==> config.mk <==
export PLATFORM = asap7
export DESIGN_NAME = pe_layer_sequencer
export DESIGN_NICKNAME = d
export VERILOG_FILES = /design/src/rtl/pe_layer_sequencer.sv
export SDC_FILE = /design/constraint.sdc
export NUM_CORES = 1
export LEC_CHECK = 0
export CORE_ASPECT_RATIO = 0.6
export CORE_UTILIZATION = 57
export CORNER = WC
export CTS_CLUSTER_SIZE = 8
export DETAILED_ROUTE_END_ITERATION = 8
export DONT_BUFFER_PORTS = 1
export PLACE_DENSITY = 0.78
export SLEW_MARGIN = 20
export SYNTH_ARGS = -nofsm -noshare
export SYNTH_HDL_FRONTEND = slang
export SYNTH_SLANG_ARGS = --single-unit
==> constraint.sdc <==
# times in ps, capacitances in fF
create_clock -name clk -period 420 [get_ports clk]
set_input_delay 21 -clock clk [delete_from_list [all_inputs] [get_ports clk]]
set_output_delay 21 -clock clk [all_outputs]
set_load 1 [all_outputs]
==> src/rtl/pe_layer_sequencer.sv <==
// pe_layer_sequencer: walks each layer, issuing input-activation then write-back indices per PE.
module pe_layer_sequencer #(
  parameter int PE_IDX  = 0,
  parameter int LAYER_W = 3,
  parameter int ACT_W   = 6
) (
  input  logic               clk,
  input  logic               rst,
  input  logic               start,
  input  logic [LAYER_W-1:0] layer_no,
  input  logic [ACT_W-1:0]   in_act_no,
  input  logic [ACT_W-1:0]   out_act_no,
  output logic [LAYER_W-1:0] layer_idx,
  output logic               act_valid,
  input  logic               act_ready,
  output logic [ACT_W-1:0]   act_idx,
  input  logic               mac_idle,
  output logic               wb_valid,
  input  logic               wb_ready,
  output logic [ACT_W-1:0]   wb_idx,
  output logic               busy,
  output logic               layer_done,
  output logic               done
);
  typedef enum logic [2:0] {IDLE, LOAD, ISSUE, DRAIN, WB, NEXT, FIN} state_t;
  state_t state_q, state_d;
  logic [LAYER_W-1:0] layer_idx_q, layer_idx_d;
  logic [ACT_W-1:0] act_idx_q, act_idx_d, wb_idx_q, wb_idx_d;
  logic [ACT_W-1:0] in_lim_q, in_lim_d, out_lim_q, out_lim_d;
  logic act_last, wb_last, layer_last;
  assign act_last = act_idx_q == in_lim_q - ACT_W'(1);
  assign wb_last = wb_idx_q == out_lim_q - ACT_W'(1);
  // the all-ones guard keeps layer_idx+1 inside the state-reg lookup range
  assign layer_last = (layer_idx_q == layer_no - LAYER_W'(1)) || (&layer_idx_q);
  always_ff @(posedge clk) begin
    if (rst) begin
      state_q     <= IDLE;
      layer_idx_q <= '0;
      act_idx_q   <= '0;
      wb_idx_q    <= '0;
      in_lim_q    <= '0;
      out_lim_q   <= '0;
    end else begin
      state_q     <= state_d;
      layer_idx_q <= layer_idx_d;
      act_idx_q   <= act_idx_d;
      wb_idx_q    <= wb_idx_d;
      in_lim_q    <= in_lim_d;
      out_lim_q   <= out_lim_d;
    end
  end
  always_comb begin
    state_d     = state_q;
    layer_idx_d = layer_idx_q;
    act_idx_d   = act_idx_q;
    wb_idx_d    = wb_idx_q;
    in_lim_d    = in_lim_q;
    out_lim_d   = out_lim_q;
    case (state_q)
      IDLE: begin
        layer_idx_d = '0;
        if (start) state_d = (layer_no == '0) ? FIN : LOAD;
      end
      LOAD: begin
        in_lim_d  = in_act_no;
        out_lim_d = out_act_no;
        act_idx_d = '0;
        wb_idx_d  = '0;
        state_d   = (in_act_no != '0) ? ISSUE : DRAIN;
      end
      ISSUE: if (act_ready) begin
        state_d   = act_last ? DRAIN : ISSUE;
        act_idx_d = act_last ? act_idx_q : act_idx_q + ACT_W'(1);
      end
      DRAIN: if (mac_idle) state_d = (out_lim_q != '0) ? WB : NEXT;
      WB: if (wb_ready) begin
        state_d  = wb_last ? NEXT : WB;
        wb_idx_d = wb_last ? wb_idx_q : wb_idx_q + ACT_W'(1);
      end
      NEXT: begin
        state_d     = layer_last ? FIN : LOAD;
        layer_idx_d = layer_last ? layer_idx_q : layer_idx_q + LAYER_W'(1);
      end
      FIN: begin
        state_d     = IDLE;
        layer_idx_d = '0;
      end
      default: state_d = IDLE;
    endcase
  end
  always_comb begin
    layer_idx  = layer_idx_q;
    act_idx    = act_idx_q;
    wb_idx     = wb_idx_q;
    act_valid  = state_q == ISSUE;
    wb_valid   = state_q == WB;
    busy       = state_q != IDLE;
    layer_done = state_q == NEXT;
    done       = state_q == FIN;
  end
`ifndef SYNTHESIS
  always @(posedge clk) begin
    if (!rst && state_q == LOAD)
      $display("[pe%0d] load layer %0d in=%0d out=%0d", PE_IDX, layer_idx_q, in_act_no, out_act_no);
    if (!rst && state_q == FIN)
      $display("[pe%0d] network run complete", PE_IDX);
  end
`endif
endmodule
==> results of run 1 <==
-- power breakdown --
| group | leakage (nW) | internal (mW) | switching [mW] |
|---|---|---|---|
| Sequential | 78.5 | 0.0913 | 0.0115 |
| Combinational | 422 | 0.114 | 0.102 |
| Clock | 20.7 | 0.0392 | 0.0249 |
-- layout make-up --
type / instances / area share
flip-flops and latches: 30 / 0.224
repair buffers: 92 / 0.178
inverters: 29 / 0.0350
well taps: 42 / 0.0313
clock buffers: 8 / 0.0287
multi-input cells: 185 / 0.503
-- layer usage --
layer,vias up,share of wire,GRT usage
M1,1080,-,-
M2,1418,0.37,0.235
M3,209,0.46,0.193
M4,35,0.13,0.0366
M5,0,0.037,0.0257
M6,0,0,0
M7,-,0,0
-- stage by stage --
| stage | TNS (ps) | setup WS (ps) |
|---|---|---|
| 2_1_floorplan | -279 | -55.8 |
| 3_3_place_gp | -154 | -30.2 |
| 3_5_place_dp | -227 | -34.6 |
| 4_1_cts | -174 | -24.6 |
| 5_1_grt | -285 | -40.3 |
| 6_report | -196 | -30.1 |
-- kinds of logic after synthesis --
| family | after synthesis | share of synthesized area |
|---|---|---|
| flip-flops | 30 | 0.278 |
| AND/OR/NAND/NOR | 109 | 0.327 |
| buffers and inverters | 54 | 0.106 |
| XOR/XNOR | 10 | 0.0509 |
| AO/OA/AOI/OAI | 66 | 0.239 |
-- sequential cells by signal, indices dropped and copies added, names as in the netlist --
signal     cells
act_idx        6
state_q        3
in_lim_q       6
wb_idx         6
out_lim_q      6
layer_idx      3
-- final timing paths --
kind	slack, ps	to	from
setup / recovery	-30	wb_idx[1]$_SDFFE_PP0P_	out_lim_q[1]$_SDFFE_PP0P_
hold / removal	0.9	state_q[1]$_SDFFE_PP0P_	start
setup reg to reg	-30	wb_idx[1]$_SDFFE_PP0P_	out_lim_q[1]$_SDFFE_PP0P_
hold reg to reg	118	layer_idx[2]$_SDFFE_PP0P_	layer_idx[2]$_SDFFE_PP0P_
-- cells in the mapped netlist, types with 4 or more instances --
cell type	number	area (µm²)
AND2x2_ASAP7_75t_R	8	0.700
AND3x1_ASAP7_75t_R	20	1.75
AND4x1_ASAP7_75t_R	8	0.816
AO21x1_ASAP7_75t_R	9	0.787
AOI21x1_ASAP7_75t_R	5	0.583
BUFx2_ASAP7_75t_R	22	1.60
DFFHQNx1_ASAP7_75t_R	30	8.75
INVx1_ASAP7_75t_R	26	1.14
NAND2x1_ASAP7_75t_R	26	2.27
NOR2x1_ASAP7_75t_R	11	0.962
OA211x2_ASAP7_75t_R	16	1.87
OA21x2_ASAP7_75t_R	18	1.84
OAI21x1_ASAP7_75t_R	6	0.700
OR2x2_ASAP7_75t_R	7	0.612
OR3x1_ASAP7_75t_R	13	1.14
OR4x1_ASAP7_75t_R	5	0.510
XNOR2x2_ASAP7_75t_R	4	0.642
XOR2x2_ASAP7_75t_R	6	0.962
-- timing repair --
| action | 4_1_cts | 5_1_grt |
|---|---|---|
| setup buffers | 7 | 3 |
| cloned | 1 | 0 |
| hold endpoints to repair | 22 | 2 |
| pin swaps | 15 | 11 |
| endpoints found under the setup margin | 12 | 15 |
| resized for setup | 6 | 5 |
| hold buffers | 31 | 1 |
-- worst max-delay path: cells and delay by family (launching register included) --
| kind | cells | cell delay (ps) |
|---|---|---|
| xor gates and xnor gates | 1 | 66 |
| DFF | 1 | 100 |
| and+or+nand+nor | 2 | 59 |
| AOI/OAI and AO/OA | 4 | 200 |
==> summary.txt, run 1 <==
Synthesis
  – Number of different library cells in the post-synthesis netlist: 36
  – Post-synthesis cell count: approximately 270
  – Synth warnings: 1
  – Synthesized Nets: a little under 300
  – Flip-flop and latch count after synthesis: 30
  – Share of the yosys chip area belonging to registers: 0.278
  – Flip-flop cell with the highest count after synthesis: DFFHQNx1_ASAP7_75t_R
  – Post-synthesis area per instance: 0.117 µm²
  – Netlist area before placement: approximately 32 µm²
  – Post-synthesis async set-or-reset flop share: 0

Die
  – Die area: between 90 and 100 µm²
  – Core area: between 50 and 60 µm²
  – X dimension of the die: between 10 and 15 µm
  – I/O pin count: slightly above 40
  – Die Ht: about 7.8 µm
  – Starting utilization of the core area: 0.582
  – Core Rows: 21

Drt
  – Post-route antenna net violation count: 0
  – TritonRoute pass-1 iters: 3
  – M2 Routed Length: 264 µm
  – Total via count after detailed routing: roughly 2.7k
  – Avg Vias per Cell: between 7 and 8
  – DRT Wirelength: roughly 700 µm
  – M3 WL: ~330 µm
  – Post-detailed-route DRC marker count: 0
  – Total M4 wirelength after detailed routing: 93 µm
  – Initial DRC count: 62
  – Wire per inst: 1.84 µm

Clocking
  – Maximum count of clock buffers along a single path: 2
  – Number of H-tree branching levels: 2
  – CTS tree: built
  – Clock sink total: 30
  – Register clock-pin slew on the reported worst setup and hold paths: approximately 53 ps
  – CTS buffer count: 5
  – Clock root buffer: BUFx2_ASAP7_75t_R
  – Later-pin clock latency in the skew report: 80 ps

Final layout
  – Multi-input gate area in the final layout: between 15 and 20 µm²
  – Final Non-Filler Cells: approximately 390
  – Commonest cells after routing, fill and taps aside: 87 x BUFx2_ASAP7_75t_R, 30 x DFFHQNx1_ASAP7_75t_R, 26 x INVx1_ASAP7_75t_R
  – Area growth from synthesis to layout: 24.1%
  – Finished Core Util: 0.722
  – Most common cell after layout, fill and taps aside: BUFx2_ASAP7_75t_R
  – Count of nets after finishing: 364
  – # fillers: 260
  – Number of inserted diodes: 0
  – Fraction of layout instances using a drive strength above 1: 0.500
  – Register area: just under 9 µm²
  – Layout Cell Area excl Fill: around 40 µm²

Critical path
  – Crit. End Element: register
  – Largest fanout on the critical path: 6
  – CP Class: reg2reg
  – Required time reported for the critical path endpoint: between 400 and 500 ps
  – Crit-path max cell delay: 100 ps
  – Type of origin of the critical path: register
  – R2R depth: 7
  – Cell breakdown of the critical path: XNOR2x2, OR3x1, AO21x1, AO221x2, OA211x2, NOR2x1, OA21x2
  – Arrival time of the worst setup path: ~510 ps
  – Critical Path Slowest Stage Cell: DFFHQNx1_ASAP7_75t_R

Timing
  – Unrepaired setup endpoints after global routing: yes
  – Setup clock skew after layout: 10.0 ps
  – Least-Margin Pin Slew: 101 ps
  – Post-layout min period: 450 ps
  – Highest clock rate: roughly 2200 MHz
  – Pins over their slew limit: 0
  – Slew Limit Headroom: 0.685
  – Final Cycle Share: 1.07
  – Worst hold margin: between 0.8 and 0.9 ps
  – # setup viols final: 11
  – Worst Setup Slack, final: -30.1 ps
  – Number of failing hold endpoints at the final stage: 0

Pwr
  – Leakage power total: ~520 nW
  – Power density over the cells: 9810 mW/mm²
  – Worst VDD drop: ~5.2 mV
  – Power after layout: about 0.38 mW

Global route
  – Remaining Overflow, GRT: 0
  – Total Routing Usage GR: 0.100
  – Largest net degree at the start of global routing: 14
  – Wire length of the first global-routing pass: about 1.2 mm
  – Vias in the first global route: roughly 2.5k

Min path
  – Cells on Worst Hold Path: 4
  – Classification of the worst-slack hold path: in2reg

Flow run
  – Max_cap viols: 0

Placed design
  – Number of cells in the design after placement: 335
  – Port buffer count: 0
  – Placed Area: 34.5 µm²
  – Final estimated routing congestion in global placement: about 0.54
  – Detailed Place HPWL: 519 µm

Status
  – Failing checks: setup timing
  – Outcome: complete, but fails checks
No activity file was read; power rests on OpenSTA's default activity.
==> run 2, diff against run 1 <==
--- a/config.mk
+++ b/config.mk
@@ -5,13 +5,15 @@
 export SDC_FILE = /design/constraint.sdc
 export NUM_CORES = 1
 export LEC_CHECK = 0
+export CELL_PAD_IN_SITES_DETAIL_PLACEMENT = 1
+export CELL_PAD_IN_SITES_GLOBAL_PLACEMENT = 1
 export CORE_ASPECT_RATIO = 0.6
-export CORE_UTILIZATION = 57
+export CORE_UTILIZATION = 44
 export CORNER = WC
 export CTS_CLUSTER_SIZE = 8
 export DETAILED_ROUTE_END_ITERATION = 8
 export DONT_BUFFER_PORTS = 1
-export PLACE_DENSITY = 0.78
+export PLACE_DENSITY_LB_ADDON = 0.1
 export SLEW_MARGIN = 20
 export SYNTH_ARGS = -nofsm -noshare
 export SYNTH_HDL_FRONTEND = slang
==> run 2 against run 1 <==
The run still ends with setup timing unresolved. Combinational power up 4%. Total power down 1.2%. Register-to-register slack better by 15 ps. Largest power group unchanged.
==> summary.txt, run 2 (same netlist as run 1, synthesis figures left out) <==
Final layout
  – Count of nets after finishing: between 300 and 400
  – Commonest cells after routing, fill and taps aside: 84 x BUFx2_ASAP7_75t_R, 30 x DFFHQNx1_ASAP7_75t_R, 25 x INVx1_ASAP7_75t_R, 25 x NAND2x1_ASAP7_75t_R
  – Area growth from synthesis to layout: 24.1%
  – Layout Cell Area excl Fill: ~40 µm²
  – Most common cell after layout, fill and taps aside: BUFx2_ASAP7_75t_R
  – Final Non-Filler Cells: just under 400
  – Number of inserted diodes: 0
  – Fraction of layout instances using a drive strength above 1: 0.503
  – Finished Core Util: 0.580

Die
  – Core Rows: 23
  – I/O pin count: just over 40
  – X dimension of the die: 12.9 µm
  – Die Ht: around 8.6 µm
  – Starting utilization of the core area: 0.468
  – Core area: slightly below 70 µm²
  – Die area: between 100 and 150 µm²

Drt
  – M3 WL: approximately 330 µm
  – M2 Routed Length: 362 µm
  – DRT Wirelength: between 800 and 900 µm
  – Post-route antenna net violation count: 0
  – Total M4 wirelength after detailed routing: approximately 89 µm
  – TritonRoute pass-1 iters: 4
  – Wire per inst: 2.05 µm
  – Post-detailed-route DRC marker count: 0
  – Total via count after detailed routing: 2760
  – Initial DRC count: 22
  – Avg Vias per Cell: around 7.0

Critical path
  – Arrival time of the worst setup path: 492 ps
  – CP Class: reg2reg
  – Required time reported for the critical path endpoint: ~480 ps
  – Crit. End Element: register
  – Type of origin of the critical path: register
  – Largest fanout on the critical path: 7
  – R2R depth: 9

Timing
  – Least-Margin Pin Slew: about 150 ps
  – Pins over their slew limit: 0
  – Unrepaired setup endpoints after global routing: yes
  – # setup viols final: 11
  – Slew Limit Headroom: 0.531
  – Number of failing hold endpoints at the final stage: 0
  – Worst hold margin: 1.28 ps
  – Post-layout min period: roughly 440 ps
  – Final Cycle Share: 1.04
  – Highest clock rate: about 2300 MHz
  – Worst Setup Slack, final: -15.5 ps
  – Setup clock skew after layout: roughly 4.2 ps

Status
  – Failing checks: setup timing
  – Outcome: complete, but fails checks

Min path
  – Cells on Worst Hold Path: 2
  – Classification of the worst-slack hold path: in2reg

Placed design
  – Final estimated routing congestion in global placement: 0.519
  – Placed Area: between 30 and 40 µm²
  – Number of cells in the design after placement: around 350
  – Port buffer count: 0
  – Detailed Place HPWL: about 600 µm

Pwr
  – Part of the total power dissipated in combinational logic: 0.590
  – Switch share: 0.372
  – Power after layout: approximately 0.38 mW
  – Total internal power: 0.237 mW
  – Leakage power total: around 520 nW
  – Relative contribution of the clock network to total power: 0.135
  – Power density over the cells: 9690 mW/mm²
  – Sequential group share of total power: 0.275
  – Net Sw Power: 0.141 mW
  – Worst VDD drop: between 6 and 7 mV

Global route
  – Wire length of the first global-routing pass: around 1.2 mm
  – Largest net degree at the start of global routing: 22
  – Vias in the first global route: about 2.5k
  – Total Routing Usage GR: 0.0882
  – Remaining Overflow, GRT: 0

Clocking
  – Clock sink total: 30
  – Register clock-pin slew on the reported worst setup and hold paths: approximately 31 ps
  – Maximum count of clock buffers along a single path: 2
  – CTS tree: built
  – CTS buffer count: 5
  – Number of H-tree branching levels: 2
  – Clock root buffer: BUFx4_ASAP7_75t_R
  – Later-pin clock latency in the skew report: 78 ps

Flow run
  – Max_cap viols: 0
==> run 2: worst max-delay path, stage by stage (launching register included) <==
cell                  delay (ps)
DFFHQNx1_ASAP7_75t_R          97
INVx2_ASAP7_75t_R             18
OR3x2_ASAP7_75t_R             59
INVx3_ASAP7_75t_R             13
OA21x2_ASAP7_75t_R            30
AND4x1_ASAP7_75t_R            55
AO32x2_ASAP7_75t_R            64
BUFx2_ASAP7_75t_R             39
AOI21x1_ASAP7_75t_R           15
OAI22x1_ASAP7_75t_R           22
==> run 2: power by group through the flow <==
stage	clock network [mW]	logic (mW)	registers, mW
final	0.0512	0.224	0.104
after global routing	0.0533	0.234	0.105
after CTS	0.0514	0.214	0.103
after detailed placement	0	0.202	0.107
after global placement	0	0.201	0.107
after floorplan	0	0.164	0.108
==> run 2: area by class of cell <==
class | count | area [µm²]
Clock buffer | 8 | 0.860
Sequential cell | 30 | 8.75
Timing Repair Buffer | 94 | 7.06
Tap cell | 46 | 1.34
Fill cell | 533 | 28.3
Inverter | 29 | 1.39
Multi-Input combinational cell | 185 | 19.7
==> run 2: per-stage QoR <==
step	TNS [ps]	setup WS [ps]
4_1_cts	-77.8	-11.0
2_1_floorplan	-279	-55.8
3_3_place_gp	-188	-26.9
5_1_grt	-229	-26.5
3_5_place_dp	-222	-33.0
6_report	-132	-15.5
==> run 2: routing by layer <==
metal / track usage / part of all wire
M3: 0.149 / 0.41
M4: 0.0337 / 0.11
M2: 0.233 / 0.45
M6: 0 / 0
M7: 0 / 0
M5: 0.0170 / 0.025
==> run 2: worst paths after layout <==
| check | from | to | slack [ps] |
|---|---|---|---|
| worst min-delay path | out_act_no[0] | out_lim_q[0]$_SDFFE_PP0P_ | 1 |
| worst max register to register | state_q[0]$_SDFFE_PP0P_ | act_idx[5]$_SDFFE_PP0P_ | -15 |
| worst min register to register | wb_idx[2]$_SDFFE_PP0P_ | wb_idx[2]$_SDFFE_PP0P_ | 132 |
| worst max-delay path | state_q[0]$_SDFFE_PP0P_ | act_idx[5]$_SDFFE_PP0P_ | -15 |
==> run 2: what timing repair did <==
item	in CTS	in global routing
endpoints found under the hold margin	20	1
pin swaps	13	15
setup endpoints to repair	13	16
setup buffers	4	6
gates resized for setup	5	6
hold buffers	28	1
==> run 3, diff against run 2 <==
--- a/config.mk
+++ b/config.mk
@@ -8,12 +8,14 @@
 export CELL_PAD_IN_SITES_DETAIL_PLACEMENT = 1
 export CELL_PAD_IN_SITES_GLOBAL_PLACEMENT = 1
 export CORE_ASPECT_RATIO = 0.6
-export CORE_UTILIZATION = 44
+export CORE_UTILIZATION = 49
 export CORNER = WC
 export CTS_CLUSTER_SIZE = 8
 export DETAILED_ROUTE_END_ITERATION = 8
 export DONT_BUFFER_PORTS = 1
+export GPL_TIMING_DRIVEN = 0
 export PLACE_DENSITY_LB_ADDON = 0.1
+export SKIP_LAST_GASP = 1
 export SLEW_MARGIN = 20
 export SYNTH_ARGS = -nofsm -noshare
 export SYNTH_HDL_FRONTEND = slang
==> constraint.sdc (replaced) <==
# times in ps, capacitances in fF
create_clock -name clk -period 445 [get_ports clk]
set_input_delay 22.25 -clock clk [delete_from_list [all_inputs] [get_ports clk]]
set_output_delay 22.25 -clock clk [all_outputs]
set_load 1 [all_outputs]
==> run 3 against run 2 <==
The flow still finishes with violations (setup timing). Sequential power decreased by 4%. Global-route usage rose by 0.68 points. Largest cell class unchanged. Critical endpoint is now act_idx[4]$_SDFFE_PP0P_. Via count fell by 2.9%.
==> summary.txt, run 3 (same netlist as run 1, synthesis figures left out) <==
Die
  – Die area: about 100 µm²
  – Starting utilization of the core area: 0.515
  – Die Ht: between 8 and 9 µm
  – I/O pin count: between 40 and 50
  – Core area: about 60 µm²
  – X dimension of the die: ~12 µm
  – Core Rows: 22

Critical path
  – Largest fanout on the critical path: 8
  – CP Class: reg2reg
  – Setup slack of the most critical reg-to-reg path: -17 ps
  – Arrival time of the worst setup path: a little over 500 ps
  – R2R depth: 7
  – Type of origin of the critical path: register
  – Crit. End Element: register
  – FF-to-FF Start: in_lim_q[4]$_SDFFE_PP0P_
  – Crit-path max cell delay: 108 ps
  – Cell breakdown of the critical path: XNOR2x2, AND2x2, AO221x2, AO32x1, BUFx6f, OR5x1, AOI21x1
  – Kind of cell adding the most delay to the critical path: compound AO/OA/AOI/OAI gates
  – Required time reported for the critical path endpoint: 502 ps
  – Count of buffering cells on the critical path with inverters included: 1
  – Worst reg2reg path endpoint: act_idx[4]$_SDFFE_PP0P_
  – Critical Path Slowest Stage Cell: DFFHQNx1_ASAP7_75t_R

Status
  – Outcome: complete, but fails checks
  – Failing checks: setup timing

Placed design
  – Port buffer count: 0
  – Detailed Place HPWL: approximately 560 µm
  – Worst slack after detailed placement: -60.8 ps
  – Number of cells in the design after placement: between 300 and 400
  – Placed Area: between 30 and 40 µm²
  – Final estimated routing congestion in global placement: between 0.5 and 0.6

Timing
  – Least-Margin Pin Slew: between 90 and 100 ps
  – Setup clock skew after layout: approximately 7.4 ps
  – Slew Limit Headroom: 0.705
  – # setup viols final: 7
  – Highest clock rate: 2170 MHz
  – Number of failing hold endpoints at the final stage: 0
  – Pins over their slew limit: 0
  – Post-layout min period: 462 ps
  – Worst Setup Slack, final: -16.7 ps
  – Final Cycle Share: 1.04
  – Unrepaired setup endpoints after global routing: yes

Min path
  – Hold Path End: layer_idx[0]$_SDFFE_PP0P_
  – Cells on Worst Hold Path: 3
  – Hold Startpoint: rst
  – Classification of the worst-slack hold path: in2reg

Clocking
  – Register clock-pin slew on the reported worst setup and hold paths: about 47 ps
  – Number of H-tree branching levels: 2
  – Later-pin clock latency in the skew report: between 70 and 80 ps
  – Clock root buffer: BUFx2_ASAP7_75t_R
  – CTS buffer count: 5
  – CTS tree: built
  – Clock sink total: 30
  – Maximum count of clock buffers along a single path: 2

Global route
  – Vias in the first global route: between 2k and 2.5k
  – Largest net degree at the start of global routing: 11
  – Wire length of the first global-routing pass: roughly 1.2 mm
  – M3 usage in global routing: 0.165
  – M4 routing resource usage after global routing: 0.0349
  – Total Routing Usage GR: 0.0949
  – Global Route M2 Usage: 0.239
  – Remaining Overflow, GRT: 0
  – Most used routing layer in global routing: M2

Final layout
  – Most common cell after layout, fill and taps aside: BUFx2_ASAP7_75t_R
  – Number of inserted diodes: 0
  – Count of nets after finishing: around 340
  – Area growth from synthesis to layout: 16.4%
  – Fraction of layout instances using a drive strength above 1: 0.448
  – Layout Cell Area excl Fill: 36.7 µm²
  – Final Non-Filler Cells: 359
  – Commonest cells after routing, fill and taps aside: 58 x BUFx2_ASAP7_75t_R, 30 x DFFHQNx1_ASAP7_75t_R, 25 x NAND2x1_ASAP7_75t_R
  – # fillers: about 490
  – Register area: between 8 and 9 µm²
  – Multi-input gate area in the final layout: ~20 µm²

Drt
  – Total M4 wirelength after detailed routing: 79 µm
  – Avg Vias per Cell: ~7.5
  – TritonRoute pass-1 iters: 4
  – M3 WL: about 320 µm
  – Wire per inst: between 2 and 2.5 µm
  – Post-route antenna net violation count: 0
  – M2 Routed Length: between 300 and 400 µm
  – Post-detailed-route DRC marker count: 0
  – DRT Wirelength: 770 µm
  – Initial DRC count: approximately 50
  – Total via count after detailed routing: 2680

Flow run
  – Max_cap viols: 0

Pwr
  – Worst VDD drop: 5.48 mV
  – Leakage power total: between 400 and 500 nW
  – Power after layout: about 0.34 mW
  – Power density over the cells: between 9000 and 10000 mW/mm²
## run 3: per-layer routing
metal,share of wire,vias to the layer above
M7,0,-
M1,-,1022
M6,0,0
M4,0.10,30
M5,0.040,0
M3,0.42,151
M2,0.43,1477
## run 3: worst reg2reg max path: stages, from the launching register on
cell                  delay [ps]
DFFHQNx1_ASAP7_75t_R         108
XNOR2x2_ASAP7_75t_R           68
AND2x2_ASAP7_75t_R            30
AO221x2_ASAP7_75t_R           57
AO32x1_ASAP7_75t_R            52
BUFx6f_ASAP7_75t_R            33
OR5x1_ASAP7_75t_R             74
AOI21x1_ASAP7_75t_R           21
## run 3: final cells by class
class,instances,share of cell area
timing repair buffer,38,0.0775
inverter,29,0.0386
multi-input combinational,185,0.535
clock buffer,8,0.0195
buffer,25,0.0564
sequential,30,0.238
tap,44,0.0350
## run 3: worst max path at each step
stage	start	endpoint	slack (ps)	depth (start not counted)
floorplan	state_q[0]$_SDFFE_PP0P_	act_idx[3]$_SDFFE_PP0P_	-31	9
global placement	state_q[0]$_SDFFE_PP0P_	act_idx[3]$_SDFFE_PP0P_	-65	9
detailed placement	state_q[0]$_SDFFE_PP0P_	act_idx[3]$_SDFFE_PP0P_	-61	9
CTS	in_lim_q[1]$_SDFFE_PP0P_	act_idx[4]$_SDFFE_PP0P_	-19	8
global route	in_lim_q[1]$_SDFFE_PP0P_	act_idx[4]$_SDFFE_PP0P_	-29	8
finish	in_lim_q[4]$_SDFFE_PP0P_	act_idx[4]$_SDFFE_PP0P_	-17	7
## run 3: where the power goes
part           leakage, nW  switching (mW)  internal [mW]  total (mW)
Clock                 10.4          0.0227         0.0184      0.0411
Sequential            78.5          0.0138         0.0863       0.100
Combinational          387          0.0948          0.105       0.200
## run 3: what timing repair did
action	CTS	global route
setup buffers	14	6
hold buffers	17	2
gates resized for setup	8	4
endpoints found under the hold margin	19	2
endpoints found under the setup margin	13	13
pin swaps	8	3
## run 3: metrics by stage
| step | TNS, ps | hold slack, ps | utilization |
|---|---|---|---|
| floorplan | -99.7 | 39.4 | - |
| global placement | -497 | 39.6 | 0.535 |
| detailed placement | -472 | 40.3 | 0.535 |
| CTS | -67.7 | 0.0913 | 0.589 |
| global route | -181 | 3.10 | 0.599 |
| finish | -52.2 | 9.12 | 0.599 |
